File: src/rtl/fetch_ctl.sv
// rtl/fetch_ctl.sv - single-outstanding instruction fetch controller with kill tracking and a one-entry skid
module fetch_ctl (
    input  logic        clk,
    input  logic        rst_n,
    input  logic [63:0] pc,
    input  logic        redirect,
    output logic        ic_req,
    input  logic        ic_rdy,
    output logic [63:0] ic_addr,
    input  logic        ic_vld,
    input  logic [31:0] ic_data,
    output logic        pc_stall,
    output logic        if_vld,
    output logic [31:0] if_instr,
    output logic [63:0] if_pc,
    input  logic        dec_stall,
    output logic [15:0] kill_cnt
);

    localparam logic [1:0] S_IDLE = 2'd0;
    localparam logic [1:0] S_REQ  = 2'd1;
    localparam logic [1:0] S_WAIT = 2'd2;
    localparam logic [1:0] S_HOLD = 2'd3;

    localparam logic [31:0] NOP = 32'h0000_0013;

    logic [1:0]  state;
    logic [1:0]  state_nxt;
    logic        kill;
    logic [63:0] req_pc;
    logic [31:0] skid_instr;
    logic [63:0] skid_pc;

    logic out_free;
    logic rsp_kill;
    logic rsp_load;
    logic rsp_skid;
    logic hold_kill;
    logic hold_drain;

    always_comb begin
        out_free   = !if_vld || !dec_stall;
        rsp_kill   = (state == S_WAIT) && ic_vld && (kill || redirect);
        rsp_load   = (state == S_WAIT) && ic_vld && !kill && !redirect && out_free;
        rsp_skid   = (state == S_WAIT) && ic_vld && !kill && !redirect && !out_free;
        hold_kill  = (state == S_HOLD) && redirect;
        hold_drain = (state == S_HOLD) && !redirect && !dec_stall;
    end

    always_comb begin
        ic_req  = (state == S_REQ) && !redirect;
        ic_addr = (state == S_REQ) ? pc : 64'd0;
        // The PC may only move on a redirect or when an instruction leaves for decode.
        pc_stall = !(((state == S_REQ) && redirect) ||
                     ((state == S_WAIT) && redirect) ||
                     rsp_load || hold_drain || hold_kill);
    end

    always_comb begin
        state_nxt = state;
        case (state)
            S_IDLE: state_nxt = S_REQ;
            S_REQ:  if (ic_req && ic_rdy) state_nxt = S_WAIT;
            S_WAIT: begin
                if (rsp_kill || rsp_load) state_nxt = S_REQ;
                else if (rsp_skid)        state_nxt = S_HOLD;
            end
            S_HOLD: if (hold_kill || hold_drain) state_nxt = S_REQ;
            default: state_nxt = S_IDLE;
        endcase
    end

    always_ff @(posedge clk or negedge rst_n) begin
        if (!rst_n) begin
            state      <= S_IDLE;
            kill       <= 1'b0;
            req_pc     <= 64'd0;
            skid_instr <= NOP;
            skid_pc    <= 64'd0;
            if_vld     <= 1'b0;
            if_instr   <= NOP;
            if_pc      <= 64'd0;
            kill_cnt   <= 16'd0;
        end else begin
            state <= state_nxt;

            if (ic_req && ic_rdy)
                req_pc <= pc;

            // A redirect with no response yet poisons the one outstanding fetch.
            if (rsp_kill)
                kill <= 1'b0;
            else if ((state == S_WAIT) && redirect)
                kill <= 1'b1;

            if (rsp_skid) begin
                skid_instr <= ic_data;
                skid_pc    <= req_pc;
            end else if (hold_kill) begin
                skid_instr <= NOP;
                skid_pc    <= 64'd0;
            end

            if (rsp_load) begin
                if_vld   <= 1'b1;
                if_instr <= ic_data;
                if_pc    <= req_pc;
            end else if (hold_kill) begin
                if_vld <= 1'b0;
            end else if (hold_drain) begin
                if_vld   <= 1'b1;
                if_instr <= skid_instr;
                if_pc    <= skid_pc;
            end else if (redirect && if_vld) begin
                if_vld <= 1'b0;
            end else if (if_vld && !dec_stall) begin
                if_vld <= 1'b0;
            end

            if ((rsp_kill || hold_kill) && (kill_cnt != 16'hFFFF))
                kill_cnt <= kill_cnt + 16'd1;
        end
    end

endmodule

File: config.mk
export PLATFORM = asap7
export DESIGN_NAME = fetch_ctl
export DESIGN_NICKNAME = d
export VERILOG_FILES = /design/src/rtl/fetch_ctl.sv
export SDC_FILE = /design/constraint.sdc
export NUM_CORES = 1
export LEC_CHECK = 0
export ABC_AREA = 1
export BUFFER_PORTS_ARGS = -buffer_cell BUFx2_ASAP7_75t_R
export CAP_MARGIN = 10
export CELL_PAD_IN_SITES_DETAIL_PLACEMENT = 0
export CELL_PAD_IN_SITES_GLOBAL_PLACEMENT = 1
export CORE_ASPECT_RATIO = 0.75
export CORE_MARGIN = 1
export CORE_UTILIZATION = 46
export CORNER = BC
export CTS_CLUSTER_DIAMETER = 5
export DETAILED_ROUTE_END_ITERATION = 10
export PLACE_DENSITY_LB_ADDON = 0.05
export SYNTH_ARGS = -nofsm -noshare
export SYNTH_HDL_FRONTEND = slang
export SYNTH_SLANG_ARGS = --single-unit
export TNS_END_PERCENT = 50
File: constraint.sdc
# times in ps, capacitances in fF
create_clock -name clk -period 290 [get_ports clk]
set_input_delay 58 -clock clk [delete_from_list [all_inputs] [get_ports clk]]
set_output_delay 58 -clock clk [all_outputs]
set_load 0.5 [all_outputs]
# --- Yosys cells after proc, flatten, opt, wreduce, memory -nomap -nowiden ---
# Cells that the tools add are included.
totals:
  mem_count: 0
  out_inout_bits: 179
  romBits: 0
  ram_bits: 0
  latchBits: 0
  inputBits: 102
  register_bits: 276
op_classes:
  n_shift: 0
  order_cmp: 0
  mux: 23
  n_div: 0
  addsub: 1
  n_mul: 0
  bitwise_logic: 0
  n_eq_ne: 8
  reduce_logical: 38
ops:
  columns: ["cell", "n"]
  rows:
  - ["$mux W64", 6]
  - ["$mux W32", 5]
  - ["$add A16 B1 Y16 const B", 1]
  - ["$logic_and A1 B1 Y1", 16]
  - ["$ne A16 B16 Y1 const B", 1]
  - ["$logic_or A1 B1 Y1", 9]
  - ["$mux W2", 4]
  - ["$pmux W2 S4", 1]
  - ["$mux W1", 7]
  - ["$logic_not A1 Y1", 6]
  - ["$reduce_bool A2 Y1", 3]
  - ["$reduce_bool A5 Y1", 1]
  - ["$eq A2 B2 Y1 const B", 2]
  - ["$ne A2 B1 Y1 const B", 2]
  - ["$ne A3 B2 Y1 const B", 1]
  - ["$reduce_and A3 Y1", 1]
  - ["$eq A2 B1 Y1 const B", 1]
  - ["$logic_not A2 Y1", 1]
  - ["$ne A2 B2 Y1 const B", 1]
  - ["$reduce_and A2 Y1", 1]

# --- Longest topological paths before layout ---
# Gate-level depths: netlist (run 1).
logic_depth:
  word_depth: 9
  mapped_depth: 11

# --- Worst setup path after synthesis (run 1) ---
# OpenSTA, ideal clock, no wires.
synth_timing:
  kind: "in2out"
  from: "input port dec_stall"
  to: "output port pc_stall"
  arrival_time_ps: 178.0
  cell_stages: 5
  path_slack_ps: 54.0
  n_path_buf: 3
  required_time_ps: 232.0
  cell_sequence: "OR4x1 BUFx2 BUFx2 BUFx2 AND3x1"
synth_via:
  elab_chain_cells: 7
synth_rtl:
  columns: ["element", "line_no", "source"]
  rows:
  - ["start: declaration", "16", "input logic dec_stall,"]
  - ["$logic_not A1 Y1 (*)", "42, 47", null]
  - ["$logic_or A1 B1 Y1", "42", "out_free = !if_vld || !dec_stall;"]
  - ["$logic_and A1 B1 Y1", "44", "rsp_load = (state == S_WAIT) && ic_vld && !kill && !redirect && out_free;"]
  - ["$logic_or A1 B1 Y1", "55", "((state == S_WAIT) && redirect) ||"]
  - ["$logic_or A1 B1 Y1 (*) (2 in series)", "56", "rsp_load || hold_drain || hold_kill);"]
  - ["$logic_not A1 Y1 (*)", "54", "pc_stall = !(((state == S_REQ) && redirect) ||"]
  - ["end: declaration", "12", "output logic pc_stall,"]
# Mark *: on every way between the ends. The rest lies on a longest branch, timed or not.

# --- Worst setup path after layout (run 1) ---
layout_timing:
  from: "register state[1]"
  to: "output port ic_req"
layout_via:
  elab_chain_cells: 2
layout_rtl:
  columns: ["element", "line_no", "source"]
  rows:
  - ["start: declaration", "27", "logic [1:0] state;"]
  - ["start signal: assignment", "85", "state <= state_nxt;"]
  - ["$eq A2 B1 Y1", "51", "ic_req = (state == S_REQ) && !redirect;"]
  - ["$logic_and A1 B1 Y1", "51", null]
  - ["end: declaration", "7", "output logic ic_req,"]
# Every way passes these cells.

==> results.md, run 1 <==
- Status: complete, no violations
- Yosys warning count: 1
- Netlist Area Pre-Place: ~200 sq um
- Sw Ratio: between 30% and 40%
- VDD IR-drop max: roughly 5.9 mV
- Synth area leaders: DFFASRHQNx1 54%, OAI22x1 6.9%, NAND2x1 6.5%
- Vias in the first global route: roughly 13000
- Leak: 122 nW
- Synth area leader: DFFASRHQNx1
- I/O Buffers: 280
- Post-DP HPWL: 3130 microns
- Crit-path max FO: 25
- GRT Residual Overflow: 0
- Final min period: 285 ps
- First-pass GRT wire length: a little under 7000 microns
- Skew-Pair Late Insertion Delay: approximately 65 ps
- Critical path class: reg -> out
- CTS tree: done
- Die Ht: roughly 20 microns
- Via count: about 14000
- Final setup fails: 0
- Critical-path top delay cell: DFFASRHQNx1
- CTS H-tree lvls: 2
- Worst-Margin Slew: about 240 ps
- Max_cap viols: 0
- Area growth syn-to-layout: 25.7%
- RD Place Congestion: about 0.57
- Flops & latches, synth: about 280
- Comb pwr share: a little under a third
- Sequential share of power: about a third
- Sequential area share after synthesis: between 50% and 60%
- Antenna cell count: 0
- Clock share of power: between 30% and 40%
- Avg WL per Cell: 2.26 microns
- Worst Hold Slack: 5.73 ps
- DRC errors left: 0
- Initial detailed-routing violation count: roughly 320
- Core footprint: 416 sq um
- Fin. Hold Viols: 0
- P_int: 0.00388 W
- Slew margin rel.: 25.8%
- Top cell type's share of synthesized area: around 54%
- I/O pin count: 281
- Synth Flop Type: DFFASRHQNx1
- Clk_skew: roughly 5.8 ps
- Pre-Repair DR Iteration Count: 3
- PD cells: between 20000 and 25000 mW/mm^2
- RSZ-0062 raised after global routing: no
- Share of layout cells above drive strength 1: slightly below 30%
- Nets: 1928
- Fin crit share: a little over nine tenths
- CTS root buf: BUFx8
- CP max stage delay: 48 ps
- Reg clk slew, reported paths: around 9.8 ps
- Initial Util: between 40% and 50%
- GRT Util Overall: between 10% and 20%
- Worst setup EP type: output port
- Clock Sinks: between 200 and 300
- Largest net degree at the start of global routing: 68
- Vias per cell: between 6 and 7
- Avg Inst Size Synth: ~0.15 sq um
- Psw: 0.00204 W
- Die area: between 500 and 600 sq um
- Register area: 105 sq um
- Worst path required time: roughly 230 ps
- Worst min-delay path class: in -> reg
- Routed Antenna Nets: 0
- FP Rows: 65
- Fmax: between 3000 and 4000 MHz
- Max Root-Sink Buffers: 3
- Asr flop ratio synth: 100%
- Crit path cell chain: BUFx5 -> AND3x1 -> BUFx6f -> BUFx2
- CP arrival: between 200 and 250 ps
- Max Transition Viols Final: 0
- TritonCTS Buffers: 37
- Fillers: 2247
- Multi-input logic area: ~76 sq um
- Total negative slack: 0 ps
- Synth Instances: about 1300
- Detailed Route WL: about 4500 microns
- Yosys cell types: 24
- Die width: about 26 microns
- CP Launch Type: flop
## cell usage in the layout (no fill, tap or decap), types with 2 or more instances in the layout
master,netlist,layout
BUFx3,4,26
INVx5,0,5
OR4x1,3,3
AO21x1,25,25
INVx3,3,6
INVx4,0,6
BUFx12,0,3
AOI21x1,71,71
CKINVDCx5p33,0,3
OR2x2,42,42
INVx1,180,180
AND3x1,89,89
OA21x2,85,85
BUFx6f,10,17
NOR3x1,2,2
OAI21x1,61,61
AND2x2,8,8
TIEHIx1,1,276
NOR2x1,82,82
BUFx2,61,282
OAI22x1,93,93
DFFASRHQNx1,276,276
XOR2x2,6,6
BUFx16f,0,32
NAND2x1,146,144
BUFx8,0,9
NAND3x1,6,6
BUFx5,0,2
NOR2x2,2,2
NAND2x2,4,6
## cell families (layout without fill, tap and decap cells)
kind of cell | Yosys count | count (layout) | synth area share, %
AO/OA/AOI/OAI | 335 | 335 | 20.4
flip-flops | 276 | 276 | 53.6
other | 1 | 276 | 0.0224
XOR/XNOR | 6 | 6 | 0.493
buffers and inverters | 265 | 573 | 7.77
AND/OR/NAND/NOR | 384 | 385 | 17.7
## cell usage after synthesis (2+ instances only)
library cell	instances
OAI22x1	93
NOR3x1	2
OR4x1	3
INVx1	180
NOR2x1	82
BUFx2	61
NAND2x2	4
OAI21x1	61
AOI21x1	71
INVx3	3
DFFASRHQNx1	276
BUFx6f	10
BUFx4f	7
AO21x1	25
OR2x2	42
BUFx3	4
OA21x2	85
NAND2x1	146
AND3x1	89
NOR2x2	2
NAND3x1	6
XOR2x2	6
AND2x2	8
## through the flow
stage | instance area [sq um] | util [%] | total power (W) | worst slack, ps | cells
6_report | 245 | 58.9 | 0.00592 | 4.77 | 1981
5_1_grt | 245 | 58.9 | 0.00613 | 0.106 | 1981
4_1_cts | 245 | 58.9 | 0.00596 | 1.26 | 1981
3_5_place_dp | 229 | 55.1 | 0.00395 | 44.2 | 1911
3_3_place_gp | 229 | 55.1 | 0.00394 | 48.3 | 1911
2_1_floorplan | 207 | - | 0.00334 | 54.0 | 1542
## path summary, 6_finish.rpt
| path | startpoint | to | slack, ps | cells after the start |
|---|---|---|---|---|
| setup / recovery | state[1] | ic_req | 5 | 4 |
| hold reg to reg | req_pc[15] | skid_pc[15] | 33 | 1 |
| setup reg to reg | state[1] | if_instr[8] | 31 | 9 |
| max in group asynchronous | rst_n | skid_pc[59] | 144 | 3 |
| min in group asynchronous | rst_n | kill_cnt[0] | 9 | 2 |
| hold / removal | ic_data[29] | if_instr[29] | 6 | 3 |
## power groups by stage
stage                     clock network, W  logic [W]  registers [W]
after floorplan                          0    0.00131        0.00204
after global placement                   0    0.00185        0.00208
after detailed placement                 0    0.00186        0.00209
after CTS                          0.00200    0.00190        0.00206
after global routing               0.00205    0.00199        0.00208
final                              0.00198    0.00188        0.00206
## critical path, delay by kind of cell, from the launching register on
family / cells / cell delay (ps)
buf+inv: 3 / 69
flops: 1 / 48
simple gates: 1 / 31
## metal layers
metal  routed length (microns)  track usage [%]
M2                        1720             25.6
M3                        2060             19.8
M4                         450             3.17
M5                         244             3.25
M6                           0                0
M7                           0                0
## cell type report
type | count | share of cell area (%)
timing repair buffer | 326 | 10.5
tie | 276 | 4.92
inverter | 183 | 3.30
tap | 130 | 1.55
clock inverter | 18 | 1.05
multi-input combinational | 726 | 30.8
sequential | 276 | 42.7
clock buffer | 46 | 5.17
## state kept, by name, summed over array words and instances, names as in the netlist
name and flops:
if_instr 32, if_pc 64, if_vld 1, kill 1, kill_cnt 16, req_pc 64, skid_instr 32, skid_pc 64
state 2
## timing repair
item                                    CTS  global route
hold buffers                              1             0
pin swaps                                 2             0
endpoints found under the setup margin   46             1
setup buffers                             4             0
gates cloned                              1             0
hold endpoints to repair                  7             0
gates resized for setup                   2             3
Power figures use the tool's default switching activity.
==> run 2: changes to the inputs <==
- PLACE_DENSITY_LB_ADDON: 0.05 -> 0.25
==> run 2 against run 1 <==
Clock skew up 1.4 ps. Non-clock buffer count up 7. Critical path depth up 1. Final area up 0.39%. Worst hold slack worse by 2.8 ps. Flip-flop and latch count unchanged.
==> results.md, run 2 (synthesis results as in run 1) <==
- Fin crit share: 97.0%
- CP Launch Type: flop
- Crit path cell chain: BUFx6f -> BUFx6f -> AND3x1 -> BUFx6f -> BUFx2
- Vias per cell: 6.85
- PD cells: approximately 24000 mW/mm^2
- Die width: 25.8 microns
- I/O Buffers: 280
- Fmax: approximately 3600 MHz
- Largest net degree at the start of global routing: 97
- Reg clk slew, reported paths: between 8 and 9 ps
- Critical path class: reg -> out
- Final cell count without fillers: approximately 2000
- Detailed Route WL: 4390 microns
- Total Power: between 0.006 and 0.007 W
- Most common cell after layout, fill and taps aside: BUFx2
- Pre-Repair DR Iteration Count: 4
- CP max stage delay: 45 ps
- Worst path required time: 232 ps
- CP arrival: 223 ps
- Most frequent cells in the layout: 292 x BUFx2, 276 x DFFASRHQNx1, 276 x TIEHIx1, 180 x INVx1, 144 x NAND2x1
- Final setup fails: 0
- Nets: a little under 2000
- FP Rows: 65
- RD Place Congestion: around 0.57
- Share of layout cells above drive strength 1: approximately 30%
- Fin. Hold Viols: 0
- Fillers: 2239
- Skew-Pair Late Insertion Delay: slightly below 70 ps
- CP Buf/Inv Count: 4
- Crit path depth: 5
- Vias in the first global route: between 10000 and 15000
- Status: complete, no violations
- Total negative slack: 0 ps
- Most used cell, CP: BUFx6f
- Max Transition Viols Final: 0
- DRC errors left: 0
- Core footprint: between 400 and 500 sq um
- Delay-heaviest family, CP: buffers and inverters
- Antenna cell count: 0
- RSZ-0062 raised after global routing: no
- Dpl cells: 1905
- Worst-Margin Slew: ~180 ps
- M3 WL: about 2000 microns
- Slew margin rel.: ~44%
- Max Root-Sink Buffers: 3
- Clk_skew: 7.19 ps
- CTS H-tree lvls: 2
- Die area: 512 sq um
- Initial detailed-routing violation count: approximately 230
- Final min period: around 280 ps
- Via count: around 14000
- Die Ht: about 20 microns
- Max_cap viols: 0
- Reg2reg path depth: 9
- Worst min-delay path class: in -> reg
- M4 routed WL: 431 microns
- Leak: roughly 120 nW
- Placed instance area: about 230 sq um
- Clock Sinks: between 200 and 300
- Worst hold stages: 3
- Avg WL per Cell: approximately 2.2 microns
- Area growth syn-to-layout: 26.1%
- Worst Hold Slack: slightly below 3 ps
- M2 wire length: roughly 1700 microns
- Post-DP HPWL: roughly 3000 microns
- Design Area, Final: ~250 sq um
- CTS tree: done
- TritonCTS Buffers: 39
- I/O pin count: approximately 280
- First-pass GRT wire length: 6800 microns
- Top flop regs: if_pc (64), req_pc (64), skid_pc (64)
- Critical-path top delay cell: DFFASRHQNx1
- GRT Residual Overflow: 0
- Worst setup EP type: output port
- CTS root buf: BUFx8
- Crit-path max FO: 23
- VDD IR-drop max: 8.31 mV
- GRT Util Overall: around a tenth
- Initial Util: between 40% and 50%
- Routed Antenna Nets: 0
-- run 2: power breakdown --
part / internal (W) / switching [W] / total, W
registers: 0.00173 / 0.000334 / 0.00206
clock network: 0.00133 / 0.000736 / 0.00207
logic: 0.000918 / 0.000984 / 0.00190
total: 0.00398 / 0.00205 / 0.00603
-- run 2: per-stage QoR --
step                      worst slack (ps)  utilization, %
after CTS                             2.55            59.1
after global placement                42.9            55.1
after global routing                 0.338            59.2
after detailed placement              40.4            55.1
final                                 8.79            59.2
after floorplan                       54.0               -
-- run 2: worst min-delay path: stages --
cell and delay (ps):
BUFx2 12, AOI21x1 8, OAI21x1 5
-- run 2: repair_timing --
| item | 4_1_cts | 5_1_grt |
|---|---|---|
| setup buffers | 11 | 0 |
| cloned | 1 | 0 |
| gates resized for setup | 5 | 1 |
| hold buffers | 4 | 2 |
| pin swaps | 2 | 0 |
| endpoints found under the hold margin | 19 | 2 |
| endpoints found under the setup margin | 66 | 1 |
-- run 2: metal layers --
layer	vias up	share of wire (%)	GRT usage, %
M1	4949	-	-
M2	7626	39	24.9
M3	811	46	19.4
M4	247	9.8	3.22
M5	0	5.2	3.15
M6	0	0	0
M7	-	0	0
-- run 2: area by class of cell --
cell class,count,area (sq um),area share [%]
flip-flops and latches,276,105,42.5
multi-input cells,725,75.5,30.7
repair buffers,333,26.7,10.9
clock buffers,51,13.4,5.46
tie cells,276,12.1,4.90
inverters,183,8.09,3.29
well taps,130,3.79,1.54
clock inverters,17,1.97,0.799
-- run 2: path summary, 6_finish.rpt --
path / from / end / slack [ps]
min reg2reg: req_pc[15] / skid_pc[15] / 32
min in group asynchronous: rst_n / kill_cnt[6] / 6
max in group asynchronous: rst_n / skid_pc[48] / 167
min: ic_data[7] / if_instr[7] / 3
max reg2reg: state[0] / if_instr[19] / 30
max: state[1] / ic_req / 9
==> run 3: changes to the inputs <==
- CORE_UTILIZATION: 46 -> 47
- CTS_BUF_LIST: not set -> BUFx4_ASAP7_75t_R
- PLACE_DENSITY: not set -> 0.8
- PLACE_DENSITY_LB_ADDON: 0.25 -> not set
==> run 3 against run 2 <==
Setup slack got worse by 0.76 ps. Combinational power barely moved. Highest routed layer unchanged. Flip-flop and latch count unchanged.
==> results.md, run 3 (synthesis results as in run 1) <==
- Placed instance area: about 230 sq um
- Core footprint: roughly 400 sq um
- Critical path class: reg -> out
- Crit path cell chain: INVx4 -> BUFx5 -> AND3x1 -> BUFx2
- Fin crit share: a little over nine tenths
- Design Area, Final: ~240 sq um
- PD cells: 20700 mW/mm^2
- M3 WL: just over 2000 microns
- Fin. Hold Viols: 0
- Setup ws final: 8.03 ps
- RD Place Congestion: 0.572
- CP arrival: between 200 and 250 ps
- CTS tree: done
- CTS H-tree lvls: 2
- Initial detailed-routing violation count: 230
- Crit-path max FO: 46
- Final min period: 282 ps
- Largest net degree at the start of global routing: 97
- Total Power: roughly 0.005 W
- Worst min-delay path class: in -> async
- Share of layout cells above drive strength 1: 32.5%
- FP Rows: between 60 and 70
- DRC errors left: 0
- Worst path required time: 232 ps
- Max Transition Viols Final: 0
- M4 routed WL: ~470 microns
- Slew margin rel.: between 50% and 60%
- RSZ-0062 raised after global routing: yes
- Routed Antenna Nets: 0
- Psw: approximately 0.0018 W
- Reg clk slew, reported paths: 14 ps
- Pre-Repair DR Iteration Count: 5
- I/O pin count: about 280
- Crit. Startpoint: state[0]
- Die width: between 20 and 30 microns
- Clk_skew: around 4.3 ps
- Status: complete, no violations
- Vias in the first global route: between 10000 and 15000
- Final core utilization: 58.9%
- GRT Residual Overflow: 0
- Max Used Layer: M5
- Vias per cell: slightly below 7
- Detailed Route WL: 4430 microns
- Worst-Margin Slew: between 150 and 200 ps
- Critical-path top delay cell: DFFASRHQNx1
- CP max stage delay: between 50 and 60 ps
- Nets: a little over 2000
- Skew-Pair Late Insertion Delay: 72 ps
- Max_cap viols: 0
- Initial Util: between 40% and 50%
- Final setup fails: 0
- GRT Util Overall: 10.7%
- Comb pwr share: a little under two fifths
- Avg WL per Cell: about 2.1 microns
- TritonCTS Buffers: 46
- Clock Sinks: approximately 280
- Leak: 117 nW
- Fmax: 3550 MHz
- Worst setup EP type: output port
- CTS root buf: BUFx4
- P_int: around 0.0032 W
- Clock share of power: between 20% and 30%
- First-pass GRT wire length: approximately 6900 microns
- M2 wire length: roughly 1700 microns
- Max Root-Sink Buffers: 3
- Via count: 14009
- Pre-CTS WS: between 30 and 40 ps
- Most frequent cells in the layout: 353 x BUFx2, 276 x DFFASRHQNx1, 276 x TIEHIx1, 180 x INVx1, 144 x NAND2x1
- Worst Hold Slack: 8.65 ps
- Die Ht: 19.6 microns
- Sequential share of power: 40.9%
- CP Launch Type: flop
- VDD IR-drop max: around 4.7 mV
- Post-DP HPWL: approximately 3000 microns
- Die area: approximately 500 sq um
- Sw Ratio: about 37%
- Worst R2R Start: state[0]
- Top flop regs: if_pc (64), req_pc (64), skid_pc (64)
- Antenna cell count: 0
- Most common cell after layout, fill and taps aside: BUFx2
- Area growth syn-to-layout: 24.4%
- I/O Buffers: 280
==> run 3: per-layer routing <==
layer	vias to the layer above	global-route usage [%]
M7	-	0
M4	256	3.52
M3	859	19.9
M2	7796	26.2
M1	5098	-
M5	0	3.22
M6	0	0
==> run 3: critical path: cells and delay by family, from the launching register on <==
family,cells,cell delay [ps]
flip-flops,1,51
buffers and inverters,3,58
AND/OR/NAND/NOR,1,28
==> run 3: final timing paths <==
| check | to | slack [ps] | cells after the start |
|---|---|---|---|
| worst min register to register | skid_pc[0] | 35 | 1 |
| worst min-delay path | if_instr[7] | 9 | 2 |
| worst max-delay path | ic_addr[30] | 8 | 4 |
| min in group clk | req_pc[3] | 9 | 3 |
| max in group asynchronous | req_pc[26] | 185 | 3 |
| worst max register to register | if_instr[20] | 14 | 9 |
==> run 3: timing repair <==
| action | CTS | global route |
|---|---|---|
| setup endpoints to repair | 66 | 66 |
| setup buffers | 6 | 5 |
| hold buffers | 63 | 12 |
| hold endpoints to repair | 95 | 12 |
| pin swaps | 3 | 4 |
| cloned | 1 | 0 |
| resized for setup | 7 | 4 |
==> run 3: power by group through the flow <==
| stage | registers (W) | logic (W) | clock network [W] |
|---|---|---|---|
| after floorplan | 0.00204 | 0.00131 | 0 |
| after global placement | 0.00208 | 0.00184 | 0 |
| after detailed placement | 0.00209 | 0.00185 | 0 |
| after CTS | 0.00206 | 0.00191 | 0.00106 |
| after global routing | 0.00208 | 0.00202 | 0.00112 |
| final | 0.00205 | 0.00192 | 0.00105 |
==> run 3: final cells by class <==
class                           instances  area, sq um
Multi-Input combinational cell        725         75.6
Tie cell                              276         12.1
Timing Repair Buffer                  401         31.4
Fill cell                            2196          169
Tap cell                              130         3.79
Timing Repair inverter                  1       0.0583
Inverter                              183         8.11
Clock inverter                          6        0.365
Sequential cell                       276          105
Clock buffer                           66         6.74
==> run 3: through the flow <==
stage	TNS [ps]	instances
3_5_place_dp	0	1905
6_report	0	2064
4_1_cts	-1.07	2047
2_1_floorplan	0	1542
3_3_place_gp	0	1905
5_1_grt	-87.4	2064
